This run uses the ASAP7 PDK with modified .lib files. The gates' delay, capacitance and power values were changed, so the results differ from those of the original ASAP7. The other PDK files (.lef, .gds, wire RC) are unchanged.

$ cat config.mk
export PLATFORM = asap7
export DESIGN_NAME = ltc2308_sampler
export DESIGN_NICKNAME = d
export VERILOG_FILES = /design/src/rtl/ltc2308_sampler.sv
export SDC_FILE = /design/constraint.sdc
export NUM_CORES = 1
export LEC_CHECK = 0
export ABC_CLOCK_PERIOD_IN_PS = 715
export BUFFER_PORTS_ARGS = -buffer_cell BUFx4_ASAP7_75t_R
export CAP_MARGIN = 20
export CORE_UTILIZATION = 49
export CORNER = TC
export CTS_BUF_LIST = BUFx4_ASAP7_75t_R
export CTS_CLUSTER_SIZE = 28
export DETAILED_ROUTE_END_ITERATION = 8
export PLACE_DENSITY = 0.67
export SLEW_MARGIN = 20
export SYNTH_ARGS = -nofsm -noshare
export SYNTH_HDL_FRONTEND = slang
export SYNTH_SLANG_ARGS = --single-unit
export TC_NLDM_LIB_FILES = /design/modified/asap7sc7p5t_AO_RVT_TT_nldm_211120.lib /design/modified/asap7sc7p5t_INVBUF_RVT_TT_nldm_220122.lib /design/modified/asap7sc7p5t_OA_RVT_TT_nldm_211120.lib /design/modified/asap7sc7p5t_SIMPLE_RVT_TT_nldm_211120.lib /design/modified/asap7sc7p5t_SEQ_RVT_TT_nldm_220123.lib
$ cat constraint.sdc
# times in ps, capacitances in fF
create_clock -name clk -period 715 [get_ports clk]
set_input_delay 71.5 -clock clk [delete_from_list [all_inputs] [get_ports clk]]
set_output_delay 71.5 -clock clk [all_outputs]
set_load 2 [all_outputs]
$ cat src/rtl/ltc2308_sampler.sv
// LTC2308 SPI ADC sampler: fixed-rate CONVST/SCK sequencing, 6-bit config write-out and 12-bit
// readback, with channel tagging that follows the ADC's one-frame config pipeline.
module ltc2308_sampler #(
    parameter int unsigned SAMPLE_DIV    = 1000,
    parameter int unsigned CONVST_CYCLES = 2,
    parameter int unsigned CONV_CYCLES   = 80,
    parameter int unsigned SCK_HALF      = 2,
    parameter int unsigned UNIPOLAR      = 1
) (
    input  logic        clk,
    input  logic        reset,
    input  logic        run,
    input  logic [2:0]  channel,
    output logic        adc_convst,
    output logic        adc_sck,
    output logic        adc_sdi,
    input  logic        adc_sdo,
    output logic [11:0] adc_data,
    output logic [2:0]  adc_channel,
    output logic        sample_strobe,
    output logic        busy
);

    localparam int unsigned FCNT_W = $clog2(SAMPLE_DIV);
    localparam int unsigned HCNT_W = (SCK_HALF > 1) ? $clog2(SCK_HALF) : 1;
    localparam int unsigned T0     = CONVST_CYCLES + CONV_CYCLES;

    if (SAMPLE_DIV < CONVST_CYCLES + CONV_CYCLES + 24 * SCK_HALF + 2 ||
        CONVST_CYCLES == 0 || CONV_CYCLES == 0 || SCK_HALF == 0) begin : g_param_check
        $error("ltc2308_sampler: SAMPLE_DIV too small for the configured frame timing");
    end

    typedef enum logic [2:0] {StIdle, StConvst, StConvWait, StShift, StDone} state_t;

    state_t              state_q, state_d;
    logic [FCNT_W-1:0]   fcnt_q, fcnt_d;
    logic [HCNT_W-1:0]   hcnt_q, hcnt_d;
    logic                sck_hi_q, sck_hi_d;
    logic [3:0]          bit_q, bit_d;
    logic [11:0]         shreg_q;
    logic [5:0]          sdi_sr_q;
    logic [2:0]          cfg_ch_q, prev_ch_q;
    logic                suppress_q;
    logic                latch_cfg, capture, frame_end;

    always_comb begin
        state_d   = state_q;
        fcnt_d    = fcnt_q + FCNT_W'(1);
        hcnt_d    = hcnt_q;
        sck_hi_d  = sck_hi_q;
        bit_d     = bit_q;
        latch_cfg = 1'b0;
        capture   = 1'b0;
        frame_end = 1'b0;
        unique case (state_q)
            StIdle: begin
                // fcnt==0 here means a held (stopped) idle; otherwise wait out the frame period.
                fcnt_d = '0;
                if (run) begin
                    if (fcnt_q == '0 || fcnt_q == FCNT_W'(SAMPLE_DIV - 1)) begin
                        state_d   = StConvst;
                        latch_cfg = 1'b1;
                    end else begin
                        fcnt_d = fcnt_q + FCNT_W'(1);
                    end
                end
            end
            StConvst: begin
                if (fcnt_q == FCNT_W'(CONVST_CYCLES - 1)) state_d = StConvWait;
            end
            StConvWait: begin
                hcnt_d   = '0;
                sck_hi_d = 1'b0;
                bit_d    = '0;
                if (fcnt_q == FCNT_W'(T0 - 1)) state_d = StShift;
            end
            StShift: begin
                if (hcnt_q == HCNT_W'(SCK_HALF - 1)) begin
                    hcnt_d = '0;
                    if (!sck_hi_q) begin
                        sck_hi_d = 1'b1;
                        capture  = 1'b1;
                    end else begin
                        sck_hi_d = 1'b0;
                        bit_d    = bit_q + 4'd1;
                        if (bit_q == 4'd11) begin
                            bit_d     = '0;
                            state_d   = StDone;
                            frame_end = 1'b1;
                        end
                    end
                end else begin
                    hcnt_d = hcnt_q + HCNT_W'(1);
                end
            end
            StDone: state_d = StIdle;
            default: state_d = StIdle;
        endcase
    end

    always_ff @(posedge clk or posedge reset) begin
        if (reset) begin
            state_q       <= StIdle;
            fcnt_q        <= '0;
            hcnt_q        <= '0;
            sck_hi_q      <= 1'b0;
            bit_q         <= '0;
            shreg_q       <= '0;
            sdi_sr_q      <= '0;
            cfg_ch_q      <= '0;
            prev_ch_q     <= '0;
            suppress_q    <= 1'b1;
            adc_data      <= '0;
            adc_channel   <= '0;
            sample_strobe <= 1'b0;
        end else begin
            state_q       <= state_d;
            fcnt_q        <= fcnt_d;
            hcnt_q        <= hcnt_d;
            sck_hi_q      <= sck_hi_d;
            bit_q         <= bit_d;
            sample_strobe <= frame_end && !suppress_q;
            if (latch_cfg) begin
                cfg_ch_q <= channel;
                sdi_sr_q <= {1'b1, channel[0], channel[2], channel[1], UNIPOLAR != 0, 1'b0};
            end
            // Advance the config bit only as a new low phase begins.
            if (state_q == StShift && sck_hi_q && hcnt_q == HCNT_W'(SCK_HALF - 1)) begin
                sdi_sr_q <= {sdi_sr_q[4:0], 1'b0};
            end
            if (capture) shreg_q <= {shreg_q[10:0], adc_sdo};
            if (frame_end) begin
                adc_data    <= shreg_q;
                adc_channel <= prev_ch_q;
                prev_ch_q   <= cfg_ch_q;
                suppress_q  <= 1'b0;
            end
        end
    end

    assign adc_convst = (state_q == StConvst);
    assign adc_sck    = (state_q == StShift) && sck_hi_q;
    assign adc_sdi    = (state_q == StShift) && sdi_sr_q[5];
    assign busy       = (state_q != StIdle);

endmodule
$ cat asap7_excerpts/config.mk
# Some lines of asap7/config.mk
# The design's config.mk overrides what is set with ?=.
export DONT_USE_CELLS          = *x1p*_ASAP7* *xp*_ASAP7*
export DONT_USE_CELLS          += SDF* ICG*
export MIN_ROUTING_LAYER       ?= M2
export MIN_CLK_ROUTING_LAYER   ?= M4
export MAX_ROUTING_LAYER       ?= M7
$ cat asap7_excerpts/tech.lef
# Some lines of asap7/lef/asap7_tech_1x_201209.lef
LAYER M2
  TYPE ROUTING ;
  DIRECTION HORIZONTAL ;
  WIDTH 0.018 ;
  PITCH 0.045 0.036 ;
END M2
LAYER M3
  TYPE ROUTING ;
  DIRECTION VERTICAL ;
  PITCH 0.036 ;
  WIDTH 0.018 ;
END M3
LAYER M4
  TYPE ROUTING ;
  DIRECTION HORIZONTAL ;
  PITCH 0.048 ;
  WIDTH 0.024 ;
END M4
LAYER M5
  TYPE ROUTING ;
  DIRECTION VERTICAL ;
  PITCH 0.048 ;
  WIDTH 0.024 ;
END M5
LAYER M6
  TYPE ROUTING ;
  DIRECTION HORIZONTAL ;
  PITCH 0.064 ;
  WIDTH 0.032 ;
END M6
LAYER M7
  TYPE ROUTING ;
  DIRECTION VERTICAL ;
  PITCH 0.064 ;
  WIDTH 0.032 ;
  TYPE ROUTING ;
  DIRECTION VERTICAL ;
END M7
# Some lines of asap7/lef/asap7sc7p5t_28_R_1x_220121a.lef
SITE asap7sc7p5t
  CLASS CORE ;
  SIZE 0.054 BY 0.270 ;
END asap7sc7p5t
$ cat asap7_excerpts/setRC.tcl
# Some lines of asap7/setRC.tcl
# kohm/um and fF/um, for estimates until the routed wires are extracted.
set_layer_rc -layer M2 -resistance 4.62311E-02 -capacitance 1.84542E-01
set_layer_rc -layer M3 -resistance 3.63251E-02 -capacitance 1.53955E-01
set_layer_rc -layer M4 -resistance 2.03083E-02 -capacitance 1.89434E-01
set_layer_rc -layer M5 -resistance 1.93005E-02 -capacitance 1.71593E-01
set_layer_rc -layer M6 -resistance 1.18619E-02 -capacitance 1.76146E-01
set_layer_rc -layer M7 -resistance 1.25311E-02 -capacitance 1.47030E-01
set_wire_rc -signal -resistance 3.23151E-02 -capacitance 1.73323E-01
set_wire_rc -clock -resistance 5.13971E-02 -capacitance 1.44549E-01
$ cat asap7_excerpts/modified/cells.lib
/* modified .lib: these are not the original PDK's values */
/* Excerpt of the modified library that the flow read. It holds, for a selection of cell families,
   the type with the most instances after synthesis (run 1). Some cells of the worst setup path
   after synthesis (run 1) are included. Some of that path's arcs have their delay table, with only
   the index points near the path's slews and loads. The other tables are samples, cut to their
   first index points. Units and nominal conditions, the same in each file, are given once. Other
   cells, attributes and tables are omitted. */
/* /design/modified/asap7sc7p5t_AO_RVT_TT_nldm_211120.lib (modified) */
library (asap7sc7p5t_AO_RVT_TT_nldm_211120) {
  delay_model : table_lookup;
  capacitive_load_unit (1,ff);
  leakage_power_unit : "1pW";
  time_unit : "1ps";
  voltage_unit : "1V";
  nom_voltage : 0.7;
  lu_table_template (delay_template_7x7_x1) {
    variable_1 : input_net_transition;
    variable_2 : total_output_net_capacitance;
  }
  cell (AOI21x1_ASAP7_75t_R) {
    area : 0.11664;
    leakage_power () {
      value : 208.213;
    }
    pin (Y) {
      direction : output;
      function : "(!A1 * !B) + (!A2 * !B)";
      timing () {
        related_pin : "A1";
        timing_sense : negative_unate;
        timing_type : combinational;
        cell_rise (delay_template_7x7_x1) {
          index_1 ("5, 10");
          index_2 ("0.36, 0.72, 1.44");
          values ( \
            "10.4445, 12.3977, 16.1508", \
            "12.0387, 13.9734, 17.749" \
          );
        }
      }
    }
    pin (A1) {
      direction : input;
      capacitance : 1.70216;
    }
    pin (A2) {
      direction : input;
      capacitance : 1.47383;
    }
    pin (B) {
      direction : input;
      capacitance : 1.73559;
    }
  }
}
/* /design/modified/asap7sc7p5t_INVBUF_RVT_TT_nldm_220122.lib (modified) */
library (asap7sc7p5t_INVBUF_RVT_TT_nldm_211120) {
  lu_table_template (delay_template_7x7_x1) {
    variable_1 : input_net_transition;
    variable_2 : total_output_net_capacitance;
  }
  cell (BUFx2_ASAP7_75t_R) {
    area : 0.0729;
    leakage_power () {
      value : 252.388;
    }
    pin (Y) {
      direction : output;
      function : "A";
    }
    pin (A) {
      direction : input;
      capacitance : 0.731962;
    }
  }
  cell (BUFx3_ASAP7_75t_R) {
    area : 0.08748;
    pin (Y) {
      direction : output;
      function : "A";
      timing () {
        related_pin : "A";
        timing_sense : positive_unate;
        timing_type : combinational;
        cell_fall (delay_template_7x7_x1) {
          index_1 ("20, 40");
          index_2 ("2.88, 5.76, 11.52");
          values ( \
            "39.7477, 45.8754, 56.5408", \
            "50.1145, 56.4454, 67.4291" \
          );
        }
      }
    }
    pin (A) {
      direction : input;
      capacitance : 0.862538;
    }
  }
  cell (INVx1_ASAP7_75t_R) {
    area : 0.04374;
    leakage_power () {
      value : 84.9236;
    }
    pin (Y) {
      direction : output;
      function : "!A";
    }
    pin (A) {
      direction : input;
      capacitance : 0.663323;
    }
  }
  cell (INVx8_ASAP7_75t_R) {
    area : 0.1458;
    pin (Y) {
      direction : output;
      function : "!A";
      timing () {
        related_pin : "A";
        timing_sense : negative_unate;
        timing_type : combinational;
        cell_rise (delay_template_7x7_x1) {
          index_1 ("10, 20, 40, 80");
          index_2 ("11.52, 23.04");
          values ( \
            "12.5644, 18.9312", \
            "16.4582, 23.0389", \
            "22.0746, 30.5912", \
            "29.7658, 41.7229" \
          );
        }
      }
    }
    pin (A) {
      direction : input;
      capacitance : 4.93331;
    }
  }
}
/* /design/modified/asap7sc7p5t_OA_RVT_TT_nldm_211120.lib (modified) */
library (asap7sc7p5t_OA_RVT_TT_nldm_211120) {
  lu_table_template (delay_template_7x7_x1) {
    variable_1 : input_net_transition;
    variable_2 : total_output_net_capacitance;
  }
  cell (OA21x2_ASAP7_75t_R) {
    area : 0.10206;
    leakage_power () {
      value : 334.305;
    }
    pin (Y) {
      direction : output;
      function : "(A1 * B) + (A2 * B)";
      timing () {
        related_pin : "A2";
        timing_sense : positive_unate;
        timing_type : combinational;
        cell_rise (delay_template_7x7_x1) {
          index_1 ("20, 40, 80");
          index_2 ("1.44, 2.88, 5.76");
          values ( \
            "32.3551, 37.1377, 45.3341", \
            "39.2907, 44.1388, 52.3961", \
            "48.4033, 53.2882, 61.6119" \
          );
        }
      }
    }
    pin (A1) {
      direction : input;
      capacitance : 0.721089;
    }
    pin (A2) {
      direction : input;
      capacitance : 0.760358;
    }
    pin (B) {
      direction : input;
      capacitance : 0.74445;
    }
  }
}
/* /design/modified/asap7sc7p5t_SIMPLE_RVT_TT_nldm_211120.lib (modified) */
library (asap7sc7p5t_SIMPLE_RVT_TT_nldm_211120) {
  lu_table_template (delay_template_7x7_x1) {
    variable_1 : input_net_transition;
    variable_2 : total_output_net_capacitance;
  }
  power_lut_template (power_template_7x7_x1) {
    variable_1 : input_transition_time;
    variable_2 : total_output_net_capacitance;
  }
  cell (AND2x2_ASAP7_75t_R) {
    area : 0.08748;
    leakage_power () {
      value : 353.495;
    }
    pin (Y) {
      direction : output;
      function : "(A * B)";
      timing () {
        related_pin : "A";
        timing_sense : positive_unate;
        timing_type : combinational;
        cell_rise (delay_template_7x7_x1) {
          index_1 ("5, 10, 20");
          index_2 ("1.44, 2.88, 5.76");
          values ( \
            "29.4324, 34.8597, 44.2891", \
            "31.267, 36.678, 46.1437", \
            "34.7637, 40.1654, 49.6069" \
          );
        }
      }
      internal_power () {
        related_pin : "B";
        rise_power (power_template_7x7_x1) {
          index_1 ("5, 10");
          index_2 ("1.44, 2.88");
          values ( \
            "0.229377, 0.239761", \
            "0.224947, 0.235217" \
          );
        }
      }
    }
    pin (A) {
      direction : input;
      capacitance : 0.517159;
    }
    pin (B) {
      direction : input;
      capacitance : 0.563165;
    }
  }
  cell (NAND2x1_ASAP7_75t_R) {
    area : 0.08748;
    leakage_power () {
      value : 178.822;
    }
    pin (Y) {
      direction : output;
      function : "(!A) + (!B)";
      timing () {
        related_pin : "A";
        timing_sense : negative_unate;
        timing_type : combinational;
        cell_rise (delay_template_7x7_x1) {
          index_1 ("5, 10");
          index_2 ("0.72, 1.44, 2.88");
          values ( \
            "19.8203, 25.4819, 36.5245", \
            "23.0967, 28.9441, 39.9499" \
          );
        }
      }
      internal_power () {
        related_pin : "B";
        rise_power (power_template_7x7_x1) {
          index_1 ("5, 10");
          index_2 ("0.72, 1.44");
          values ( \
            "0.267575, 0.278219", \
            "0.257048, 0.265388" \
          );
        }
      }
    }
    pin (A) {
      direction : input;
      capacitance : 1.109;
    }
    pin (B) {
      direction : input;
      capacitance : 1.10917;
    }
  }
  cell (NOR2x1_ASAP7_75t_R) {
    area : 0.08748;
    leakage_power () {
      value : 201.874;
    }
    pin (Y) {
      direction : output;
      function : "(!A * !B)";
      timing () {
        related_pin : "A";
        timing_sense : negative_unate;
        timing_type : combinational;
        cell_rise (delay_template_7x7_x1) {
          index_1 ("5, 10");
          index_2 ("0.72, 1.44, 2.88");
          values ( \
            "11.6802, 15.211, 22.1669", \
            "13.5724, 17.1312, 24.1233" \
          );
        }
      }
    }
    pin (A) {
      direction : input;
      capacitance : 1.48201;
    }
    pin (B) {
      direction : input;
      capacitance : 1.50543;
    }
  }
  cell (OR3x1_ASAP7_75t_R) {
    area : 0.08748;
    leakage_power () {
      value : 138.301;
    }
    pin (Y) {
      direction : output;
      function : "(A) + (B) + (C)";
      timing () {
        related_pin : "C";
        timing_sense : positive_unate;
        timing_type : combinational;
        cell_fall (delay_template_7x7_x1) {
          index_1 ("10, 20, 40, 80, 160");
          index_2 ("0.72, 1.44, 2.88, 5.76");
          values ( \
            "46.5184, 52.2733, 61.7936, 78.2136", \
            "49.86, 55.6069, 65.0878, 81.5614", \
            "55.7606, 61.5642, 71.1107, 87.5379", \
            "64.2096, 70.2597, 80.1378, 96.8504", \
            "76.7154, 83.1837, 93.6074, 110.938" \
          );
        }
      }
    }
    pin (A) {
      direction : input;
      capacitance : 0.609254;
    }
    pin (B) {
      direction : input;
      capacitance : 0.569654;
    }
    pin (C) {
      direction : input;
      capacitance : 0.569948;
    }
  }
  cell (TIEHIx1_ASAP7_75t_R) {
    area : 0.04374;
    leakage_power () {
      value : 1.92026;
    }
    pin (H) {
      direction : output;
      function : "1";
    }
  }
  cell (XOR2x2_ASAP7_75t_R) {
    area : 0.16038;
    leakage_power () {
      value : 358.942;
    }
    pin (Y) {
      direction : output;
      function : "(A * !B) + (!A * B)";
      timing () {
        related_pin : "A";
        timing_sense : positive_unate;
        timing_type : combinational;
        when : "!B";
        cell_rise (delay_template_7x7_x1) {
          index_1 ("5, 10");
          index_2 ("1.44, 2.88, 5.76");
          values ( \
            "30.2365, 35.3645, 44.153", \
            "31.8199, 36.9444, 45.7327" \
          );
        }
      }
    }
    pin (A) {
      direction : input;
      capacitance : 1.15105;
    }
    pin (B) {
      direction : input;
      capacitance : 1.21504;
    }
  }
}
/* /design/modified/asap7sc7p5t_SEQ_RVT_TT_nldm_220123.lib (modified) */
library (asap7sc7p5t_SEQ_RVT_TT_nldm_220123) {
  lu_table_template (delay_template_7x7) {
    variable_1 : input_net_transition;
    variable_2 : total_output_net_capacitance;
  }
  power_lut_template (passive_power_template_7x1) {
    variable_1 : input_transition_time;
  }
  cell (DFFASRHQNx1_ASAP7_75t_R) {
    area : 0.37908;
    leakage_power () {
      value : 421.29;
    }
    pin (QN) {
      direction : output;
      function : "IQN";
      timing () {
        related_pin : "CLK";
        timing_sense : non_unate;
        timing_type : rising_edge;
        cell_fall (delay_template_7x7) {
          index_1 ("5, 10");
          index_2 ("0.72, 1.44, 2.88");
          values ( \
            "69.0575, 76.7356, 88.7253", \
            "71.3167, 79.0124, 91.0079" \
          );
        }
      }
    }
    pin (CLK) {
      direction : input;
      capacitance : 0.671204;
      internal_power () {
        when : "(!D * !RESETN * !SETN * !QN)";
        rise_power (passive_power_template_7x1) {
          index_1 ("5, 10, 20");
          values ( \
            "0.341778, 0.338058, 0.331812" \
          );
        }
      }
    }
    pin (D) {
      direction : input;
      capacitance : 0.814435;
    }
    pin (RESETN) {
      direction : input;
      capacitance : 1.0727;
    }
    pin (SETN) {
      direction : input;
      capacitance : 1.5652;
    }
    ff (IQN,IQNN) {
      clear : "!SETN";
      clocked_on : "CLK";
      next_state : "!D";
      preset : "!RESETN";
    }
  }
}
(results with the modified .lib)
The excerpt's cells in the synthesized netlist (run 1) --
Instances and area:
- DFFASRHQNx1 | count 59, area of all instances 22.366 sq um
- INVx1 | count 31, area of all instances 1.356 sq um
- NAND2x1 | count 29, area of all instances 2.537 sq um
- AND2x2 | count 26, area of all instances 2.274 sq um
- OA21x2 | count 20, area of all instances 2.041 sq um
- AOI21x1 | count 18, area of all instances 2.100 sq um
- NOR2x1 | count 11, area of all instances 0.962 sq um
- OR3x1 | count 8, area of all instances 0.700 sq um
- BUFx2 | count 4, area of all instances 0.292 sq um
- XOR2x2 | count 3, area of all instances 0.481 sq um
- INVx8 | count 1, area of all instances 0.146 sq um
- BUFx3 | count 1, area of all instances 0.087 sq um
- TIEHIx1 | count 1, area of all instances 0.044 sq um
- other types (17) | count 57, area of all instances 6.619 sq um
- total | count 269, area of all instances 42.005 sq um

Cell delays on the worst setup path before layout (run 1) --
OpenSTA, ideal clock, no wires.
Start of the path: kind flip-flop to flip-flop, launch clock arrival 0.0 ps
Arc by arc:
- DFFASRHQNx1 | arc CLK to QN, transitions rise to fall, input slew 0.0 ps, load capacitance 1.65 fF, cell delay 76.2 ps, arrival at the output 76.2 ps
- BUFx6f | arc A to Y, transitions fall to fall, input slew 38.6 ps, load capacitance 7.07 fF, cell delay 49.3 ps, arrival at the output 125.5 ps
- OR3x1 | arc A to Y, transitions fall to fall, input slew 22.4 ps, load capacitance 0.86 fF, cell delay 49.6 ps, arrival at the output 175.1 ps
- BUFx3 | arc A to Y, transitions fall to fall, input slew 21.9 ps, load capacitance 6.41 fF, cell delay 48.1 ps, arrival at the output 223.2 ps
- OR3x1 | arc C to Y, transitions fall to fall, input slew 31.2 ps, load capacitance 3.20 fF, cell delay 70.3 ps, arrival at the output 293.5 ps
- OR3x1 | arc C to Y, transitions fall to fall, input slew 47.2 ps, load capacitance 1.65 fF, cell delay 64.5 ps, arrival at the output 358.0 ps
- BUFx6f | arc A to Y, transitions fall to fall, input slew 30.4 ps, load capacitance 9.35 fF, cell delay 47.6 ps, arrival at the output 405.6 ps
- INVx8 | arc A to Y, transitions fall to rise, input slew 25.9 ps, load capacitance 13.08 fF, cell delay 19.1 ps, arrival at the output 424.7 ps
- BUFx6f | arc A to Y, transitions rise to rise, input slew 23.1 ps, load capacitance 8.39 fF, cell delay 40.8 ps, arrival at the output 465.5 ps
- OA21x2 | arc A2 to Y, transitions rise to rise, input slew 27.6 ps, load capacitance 0.81 fF, cell delay 32.9 ps, arrival at the output 498.4 ps
End of the path: data arrival time 498.4 ps, required time 685.6 ps, path slack 187.2 ps

(results with the modified .lib)
==> results of run 1 <==
[what timing repair did]
| item | CTS | global route |
|---|---|---|
| setup buffers | 0 | 0 |
| hold endpoints to repair | 18 | 0 |
| hold buffers | 3 | 0 |
[state kept, by name, summed over array words and instances (netlist names)]
register / cells
sdi_sr_q: 5
state_q: 3
prev_ch_q: 3
fcnt_q: 10
shreg_q: 12
sample_strobe: 1
hcnt_q: 1
sck_hi_q: 1
bit_q: 4
cfg_ch_q: 3
adc_channel: 3
suppress_q: 1
adc_data: 12
[worst max-delay path, delay by kind of cell (launching register included)]
family                 cells  cell delay [ps]
and+or+nand+nor            4              363
DFF                        1              131
buffers and inverters      1               57
[logic make-up after synthesis]
kind of cell    count (synthesis)  share of synthesized area, %
compound gates                 57                          15.5
xor+xnor                        4                          1.53
buf+inv                        42                          6.77
flops                          59                          53.2
other cells                     1                         0.104
simple gates                  106                          22.8
[final cells by class]
type	instances	area [µm²]	area share, %
flip-flops and latches	59	22.4	45.1
multi-input cells	167	16.8	33.7
repair buffers	31	3.11	6.26
tie cells	59	2.58	5.20
well taps	66	1.92	3.88
inverters	32	1.52	3.05
clock buffers	9	0.919	1.85
clock inverters	6	0.481	0.969
[cells in the mapped netlist]
cell type    instances  share of area [%]
BUFx3                1               0.21
OA211x2              1               0.28
NAND2x1             29                6.0
NAND3x1              1               0.38
BUFx6f               3                1.0
DFFASRHQNx1         59                 53
OR3x1                8                1.7
OR5x1                1               0.28
AO21x1               7                1.5
AND2x2              26                5.4
XNOR2x2              1               0.38
OAI22x1              1               0.35
AND5x1               2               0.56
INVx1               31                3.2
OA21x2              20                4.9
INVx8                1               0.35
OR2x2                3               0.62
AOI21x1             18                5.0
OA31x2               3                1.6
TIEHIx1              1               0.10
BUFx2                4               0.69
XOR2x2               3                1.1
AO22x1               2               0.62
BUFx12f              2                1.2
AND4x1               5                1.2
AO32x1               1               0.28
NOR2x1              11                2.3
OR4x1                6                1.5
AND3x1              14                2.9
OAI21x1              4                1.1
[path summary, 6_finish.rpt]
kind                       startpoint              to
max                        state_q[0]   sample_strobe
min                             reset  adc_channel[0]
max reg2reg                state_q[0]   sample_strobe
min reg2reg                suppress_q      suppress_q
max in group asynchronous       reset        bit_q[2]
min in group clk           channel[1]     cfg_ch_q[1]
[power breakdown]
part | leakage (nW) | switching (mW) | total [mW] | internal (mW)
Sequential | 14.1 | 0.0379 | 0.179 | 0.141
Combinational | 48.7 | 0.0502 | 0.104 | 0.0542
Clock | 2.88 | 0.0486 | 0.0777 | 0.0291
[per-stage QoR]
| step | setup WS, ps | hold slack [ps] |
|---|---|---|
| 2_1_floorplan | 187 | 81.9 |
| 3_3_place_gp | 143 | 85.7 |
| 3_5_place_dp | 139 | 86.1 |
| 4_1_cts | 134 | 13.3 |
| 5_1_grt | 116 | 11.3 |
| 6_report | 131 | 12.0 |
[cells in the final DEF, fill, tap and decap left out, drive strengths merged]
cell	count
DFFASRHQN	59
TIEHI	59
BUF	40
INV	38
NAND2	29
AND2	26
OA21	20
AOI21	18
AND3	14
NOR2	11
OR3	8
AO21	7
OR4	6
AND4	5
OAI21	4
OA31	3
OR2	3
XOR2	3
AND5	2
AO22	2
NAND3	1
AO32	1
OA211	1
XNOR2	1
OAI22	1
OR5	1
[per-layer routing]
layer  vias up  track usage (%)  wire length (µm)
M7           -                0                 0
M6           0                0                 0
M5           0             2.48                21
M4          21             2.81                59
M3         125             12.7               307
M2        1465             14.8               256
M1        1007                -                 -
==> metrics, run 1 <==
cell mode on critical path OR3x1; clk sinks 59; max incr delay on CP 131 ps; area grow syn2layout 18.2%; Die Width 11.3 µm; htree depth 3; Clock Skew 8.33 ps; worst vdd ir 1910 µV; I/O pin count 27; final std cell area, no fill 49.6 µm²; Cell Rows 33; global-route wire length before repair 1070 µm; TritonCTS clock tree built; FF-to-FF setup slack 131 ps; mean number of vias per cell 6.10; setup TNS 0 ps; Port Buffer Count 26; drt first pass iters 3; Initial Utilization 51.4%; Tcrit/Tclk final 81.6%; Syn Area/Cell 0.156 µm²; PwrDens 7270 nW/µm²; CP max stage cell DFFASRHQNx1; flops & latches, synth 59; critical path type register to register; Worst EP required 809 ps; Placed Cells incl. Taps 411; clk root buf BUFx4; Vias 2618; CTS Buf Count 9; f_max 1.71 GHz; fill cell count 457; Final Setup Violations 0; layout cell share with drive strength beyond 1 28.9%; placed cell areas 48.0 µm²; cell count after synthesis 269; largest net degree at the start of global routing 43; max_slew headroom 48.5%; Worst-path clk slew 43 ps; count of cell types in the netlist 30; Worst Tran Pin Value 165 ps; sequential share of the synthesized area 53.2%; fin nets 366; endpoints failing hold 0; Max Slew Vio Count 0; final wirelength 644 µm; status finished clean; yosys warns 1; core area 81.8 µm²; DR WL/cell 1.50 µm; cells along the critical path OR3x1 -> OR3x1 -> OR3x1 -> INVx8 -> AND2x2; Worst setup EP type register; GRT Overall Usage 6.65%; worst skew pair latency 118 ps; RSZ-0062 raised after global routing false; total gr overflow 0; worst hold path class input pin to async pin; post-route insts no fill 429; die area 127 µm²; DRT antenna net count 0; total power 0.361 mW; final core utilization 60.7%; WP data arrival 677 ps; leakage 65.7 nW; drt drc 0; startpoint types register; post-CTS sizing 0; cell depth of the worst flop-to-flop path 5; Max-Cap Viols 0; first-iteration detailed-routing DRC count 89; Syn Std Cell Area 42.0 µm²; number of global-route vias before repair 2384; Final GP Congestion 0.520; antenna cell count 0; chip height 11.3 µm; shortest period the worst path allows 584 ps; Crit Path Max Fanout 36; clock tree buffer depth 2; Final HPWL DP 458 µm
Power figures use the tool's default switching activity.
==> run 2: changes to the inputs <==
ABC_AREA = 1   (was unset)
ABC_CLOCK_PERIOD_IN_PS = 500   (was 715)
PLACE_DENSITY = 0.7   (was 0.67)
clock period = 500 ps   (was 715 ps; I/O delays follow)
(results with the modified .lib)
==> run 2 against run 1 <==
  * Critical path depth shrank 1
  * Clock-buffer cell count is the same
  * Synthesized cell count grew 16%
  * Cell count grew 14%
  * Hold slack lost 4.0 ps
  * Sequential power grew 75%
  * Routed wire length grew 5.4%
  * Largest power group is now combinational logic
  * Sequential share of layout area shrank 3.7 points
  * Highest routed layer unchanged
  * Register-to-register slack lost 96 ps
  * First-iteration DRC count shrank 64%
==> metrics, run 2 <==
status finished clean; compound-gate portion of the synthesized area 17.8% (+2.3 points); startpoint types register; Worst setup EP type primary output; Syn Area/Cell 0.143 µm² (-8.6%); Placed Cells incl. Taps 463 (+13%); ys async rst share 100% (unchanged); Cell Int Power 0.456 mW (+100%); Tcrit/Tclk final 96.0%; main combinational cell family by area after synthesis simple AND/OR/NAND/NOR gates; flops & latches, synth 59 (unchanged); CTS Buf Count 9 (unchanged); Syn Std Cell Area 44.5 µm² (+6.0%); worst hold path class input pin to register; clk root buf BUFx4; Top FF cell, synth DFFASRHQNx1; top-count cell post-synth INVx1; Die Width 11.5 µm (+2.5%); final wirelength 679 µm (+5.4%); adder-cell share of the synthesized area 0% (unchanged); clock tree buffer depth 2 (unchanged); Clk network pwr share 15.9% (-5.6 points); Worst Tran Pin Value 207 ps (+42.4 ps); commonest cells in the netlist INVx1 (68), DFFASRHQNx1 (59), AO21x1 (38); Simple-Gate Fraction of Synth Area 18.7% (-4.2 points); Final Setup Violations 0 (unchanged); mean number of vias per cell 5.74 (-6.0%); count of cell types in the netlist 31 (+3.3%); placed cell areas 51.2 µm² (+6.7%); total gr overflow 0 (unchanged); WL M2 280 µm (+9.4%); top cells by area, synth DFFASRHQNx1 (50%), AO21x1 (7.5%), INVx1 (6.7%); worst vdd ir 3600 µV (+88%); drt drc 0 (unchanged); htree depth 3 (unchanged); share of Yosys cell area claimed by the top area cell type 50.2% (-3.0 points); number of global-route vias before repair 2627 (+10%); Clock Skew 8.37 ps (+0.0321 ps); routed wl M4 60 µm (+1.7%); chip height 11.5 µm (+2.5%); drt first pass iters 3 (unchanged); first-iteration detailed-routing DRC count 32 (-64%); clk sinks 59 (unchanged); Port Buffer Count 26 (unchanged); post-route insts no fill 488 (+14%); GRT Overall Usage 6.69% (+0.037 points); global-route wire length before repair 1170 µm (+9.5%); PwrDens 14500 nW/µm² (+100%); I/O pin count 27 (unchanged); Max Slew Vio Count 0 (unchanged); area grow syn2layout 21.6%; worst slack at placement 40.1 ps (-98.5 ps); Vias 2799 (+6.9%); setup TNS 0 ps (unchanged); shortest period the worst path allows 480 ps; DRT antenna net count 0 (unchanged); fin nets 420 (+15%); commonest non-fill, non-tap cell in the layout INVx1; RSZ-0062 raised after global routing false; leakage 65.1 nW (-0.93%); Initial Utilization 49.6% (-1.8 points); yosys warns 1 (unchanged); largest registers adc_data (12), shreg_q (12), fcnt_q (10); Final HPWL DP 487 µm (+6.2%); area leader, netlist DFFASRHQNx1; worst skew pair latency 119 ps (+2 ps); Worst-path clk slew 45 ps (+3 ps); M3 routed WL 323 µm (+5.2%); die area 133 µm² (+5.0%); core area 89.8 µm² (+9.8%); Flop pwr share 39.8% (-9.7 points); Psw 0.330 mW (+140%); largest net degree at the start of global routing 45 (+4.7%); Cell Rows 35 (+6.1%); f_max 2.08 GHz; DR WL/cell 1.39 µm (-7.3%); Sw Share 41.9% (+4.0 points); endpoints failing hold 0 (unchanged); Worst EP required 450 ps (-359 ps); WP data arrival 430 ps (-247 ps); fill cell count 479 (+4.8%); post-CTS setup buffers 0 (unchanged); max_slew headroom 35.2% (-13 points); XOR/XNOR Fraction of Synth Area 3.24% (+1.7 points); fin worst setup slack 19.9 ps (-112 ps); sequential share of the synthesized area 50.2% (-3.0 points); commonest non-fill, non-tap cells in the layout INVx1 (66), DFFASRHQNx1 (59), TIEHIx1 (59); TritonCTS clock tree built; layout cell share with drive strength beyond 1 22.5% (-6.4 points); cell count after synthesis 312 (+16%); critical path type register to primary output; FF-to-FF setup slack 35 ps (-96 ps); Max-Cap Viols 0 (unchanged); antenna cell count 0 (unchanged); total power 0.786 mW (+120%); Final GP Congestion 0.515 (-1.0%); Crit Path Max Fanout 6 (-83%); combinational share of power 44.3% (+15 points); final std cell area, no fill 54.2 µm² (+9.1%)
## run 2: cell types whose count changed in the layout (fill, tap and decap cells not counted), moves of 6 or more
cell,previous run,this run
NAND2x1,29,10
OR3x1,8,1
AND2x2,26,8
OAI21x1,4,19
AO21x1,7,38
NOR2x1,11,32
AOI21x1,18,9
BUFx2,3,9
INVx1,30,66
AND3x1,14,23
OA21x2,20,4
## run 2: stage by stage
stage	utilization [%]	hold WS, ps
3_5_place_dp	57.0	81.5
2_1_floorplan	-	61.4
5_1_grt	60.3	5.32
3_3_place_gp	57.0	80.4
4_1_cts	60.1	0.110
6_report	60.3	7.94
## run 2: logic make-up after synthesis
logic type	count (synthesis)
other	1
DFF	59
AOI/OAI and AO/OA	76
and+or+nand+nor	87
xor gates and xnor gates	9
buffers and inverters	80
## run 2: layout make-up
class                   instances  area (µm²)  area share, %
clock inverters                 7        1.33           2.45
clock buffers                   9       0.919           1.70
multi-input cells             172        17.7           32.6
tie cells                      59        2.58           4.77
well taps                      70        2.04           3.77
flip-flops and latches         59        22.4           41.3
inverters                      72        3.44           6.35
repair buffers                 40        3.81           7.03
## run 2: path summary, 6_finish.rpt
path                             startpoint     endpoint  cells past startpoint
worst min-delay path                    run   state_q[1]                      4
min in group asynchronous             reset   state_q[0]                      3
worst min register to register  sdi_sr_q[4]  sdi_sr_q[4]                      1
worst max register to register    fcnt_q[5]  sdi_sr_q[2]                      7
max in group asynchronous             reset       hcnt_q                      4
worst max-delay path             state_q[2]      adc_sck                      4
## run 2: per-layer routing
metal / share of wire, % / up-vias / track usage (%)
M1: - / 1117 / -
M7: 0 / - / 0
M6: 0 / 0 / 0
M2: 41 / 1519 / 16.1
M5: 2.2 / 0 / 2.32
M3: 48 / 139 / 12.5
M4: 8.8 / 24 / 2.18
## run 2: critical path, cell delays in order (launching register included)
cell	delay, ps
DFFASRHQNx1	115
AND3x4	83
INVx6	19
NOR2x2	24
BUFx4	68
## run 2: timing repair
| item | CTS | global route |
|---|---|---|
| endpoints found under the hold margin | 46 | 2 |
| gates resized for setup | 1 | 0 |
| setup endpoints to repair | 1 | 0 |
| hold buffers | 7 | 2 |
## run 2: power groups by stage
stage	registers, mW	clock network (mW)	logic, mW
floorplan	0.315	0	0.298
global placement	0.319	0	0.345
detailed placement	0.320	0	0.347
CTS	0.314	0.127	0.349
global route	0.318	0.132	0.364
finish	0.313	0.125	0.348
==> run 3: changes to the inputs <==
MAX_ROUTING_LAYER = M5   (was unset)
(results with the modified .lib)
==> run 3 against run 2 <==
  * Setup slack gained 0.77 ps
  * Global-route usage increased by 2.1 points
  * Largest power group unchanged
  * Register-to-register slack worse by 7 ps
==> metrics, run 3 (synthesis results as in run 2) <==
Worst Tran Pin Value 215 ps (+8.00 ps); Worst EP required 450 ps (about the same); worst skew pair latency 116 ps (-3 ps); Clk network pwr share 14.2% (-1.7 points); die area 133 µm² (unchanged); Crit Path Max Fanout 6 (unchanged); cell depth of the worst flop-to-flop path 7 (unchanged); shortest period the worst path allows 479 ps (-0.771 ps); Initial Utilization 49.6% (unchanged); status finished clean; area grow syn2layout 19.2%; total power 0.771 mW (-1.9%); Max-Cap Viols 0 (unchanged); Final Setup Violations 0 (unchanged); Cell Rows 35 (unchanged); number of global-route vias before repair 2580 (-1.8%); placed cell areas 51.2 µm² (unchanged); Worst setup EP type primary output; core area 89.8 µm² (unchanged); Worst-path clk slew 41 ps (-4 ps); chip height 11.5 µm (unchanged); Final HPWL DP 486 µm (-0.10%); first-iteration detailed-routing DRC count 42 (+31%); setup TNS 0 ps (unchanged); layout cell share with drive strength beyond 1 21.7% (-0.75 points); Port Buffer Count 26 (unchanged); max_slew headroom 32.7% (-2.5 points); endpoints failing hold 0 (unchanged); TritonCTS clock tree built; Sw Share 41.3% (-0.60 points); FF-to-FF setup slack 28 ps (-7 ps); Cell Int Power 0.452 mW (-0.93%); WP data arrival 429 ps (about the same); commonest non-fill, non-tap cell in the layout INVx1; startpoint types register; Tcrit/Tclk final 95.9% (-0.15 points); clk root buf BUFx4; f_max 2.09 GHz (+0.16%); antenna cell count 0 (unchanged); global-route wire length before repair 1170 µm (-0.34%); combinational share of power 45.1% (+0.8 points); Die Width 11.5 µm (unchanged); Psw 0.319 mW (-3.3%); final wirelength 680 µm (+0.15%); Crit. Startpoint state_q[2]; drt first pass iters 2 (-1); CP max stage cell DFFASRHQNx1; max incr delay on CP 115 ps (about the same); commonest non-fill, non-tap cells in the layout INVx1 (66), DFFASRHQNx1 (59), TIEHIx1 (59); worst slack at placement 42.5 ps (+2.46 ps); critical path type register to primary output; DR WL/cell 1.40 µm (+0.97%); RSZ-0062 raised after global routing false; cells along the critical path AND3x4 -> INVx6 -> NOR2x2 -> BUFx4; PwrDens 14500 nW/µm² (about the same); drt drc 0 (unchanged); largest net degree at the start of global routing 45 (unchanged); mean number of vias per cell 5.83 (+1.7%); worst hold path class input pin to register; clk sinks 59 (unchanged); Clock Skew 8.35 ps (-0.0139 ps); Placed Cells incl. Taps 463 (unchanged); worst vdd ir 3620 µV (+0.61%); largest registers adc_data (12), shreg_q (12), fcnt_q (10); fin nets 417 (-0.71%); CTS Buf Count 9 (unchanged); Final GP Congestion 0.564 (+9.6%); I/O pin count 27 (unchanged); Max Slew Vio Count 0 (unchanged); total gr overflow 0 (unchanged); hold path startpoint channel[1]; DRT antenna net count 0 (unchanged); critical path capture point adc_sck; worst r2r dst sdi_sr_q[2]; fin worst setup slack 20.7 ps (+0.771 ps); reg2reg start fcnt_q[5]; final std cell area, no fill 53.1 µm² (-2.0%); GRT Overall Usage 8.79% (+2.1 points); htree depth 3 (unchanged); leakage 64.1 nW (-1.6%); Vias 2822 (+0.82%); post-route insts no fill 484 (-0.82%); Flop pwr share 40.6% (+0.8 points); clock tree buffer depth 2 (unchanged)
## run 3: changes by cell type in the layout (fill, tap and decap cells not counted), sizes merged
cell | before | now
BUF | 49 | 46
INV | 76 | 78
CKINVDC | 3 | 0
## run 3: worst max-delay path: cells and delay by family (launching register included)
family / cells / cell delay (ps)
buf+inv: 2 / 88
simple gates: 2 / 108
flops: 1 / 115
## run 3: how the worst min path moves through the flow
stage,to,slack (ps),cells past startpoint
floorplan,cfg_ch_q[0],61,1
global placement,sdi_sr_q[4],80,1
detailed placement,sdi_sr_q[4],81,1
CTS,shreg_q[0],0.6,3
global route,cfg_ch_q[1],2,3
finish,cfg_ch_q[1],6,3
## run 3: area by class of cell
| cell class | count | area, µm² |
|---|---|---|
| Clock buffer | 9 | 0.919 |
| Clock inverter | 6 | 0.481 |
| Fill cell | 500 | 36.7 |
| Inverter | 72 | 3.44 |
| Multi-Input combinational cell | 172 | 17.7 |
| Sequential cell | 59 | 22.4 |
| Tap cell | 70 | 2.04 |
| Tie cell | 59 | 2.58 |
| Timing Repair Buffer | 37 | 3.59 |
## run 3: power groups by stage
stage          combinational, mW  sequential (mW)  clock [mW]
6_report                   0.348            0.313       0.110
4_1_cts                    0.349            0.314       0.111
3_5_place_dp               0.347            0.320           0
3_3_place_gp               0.345            0.319           0
5_1_grt                    0.364            0.318       0.116
2_1_floorplan              0.298            0.315           0
## run 3: routing by layer
layer | vias to the layer above | share of wire [%] | routed length, µm | global-route usage, %
M3 | 106 | 47 | 319 | 12.7
M1 | 1110 | - | - | -
M7 | - | 0 | 0 | -
M4 | 26 | 6.0 | 41 | 1.85
M6 | 0 | 0 | 0 | -
M2 | 1580 | 44 | 299 | 16.4
M5 | 0 | 2.8 | 19 | 2.35
## run 3: through the flow
step	hold WS [ps]	util (%)
6_report	6.13	59.1
5_1_grt	1.58	59.1
4_1_cts	0.591	59.0
3_5_place_dp	81.1	57.0
3_3_place_gp	80.4	57.0
2_1_floorplan	61.4	-
## run 3: what timing repair did
action                                  CTS  global route
resized for setup                         0             1
setup buffers                             0             0
endpoints found under the setup margin    0             1
hold endpoints to repair                 46             1
hold buffers                              5             1
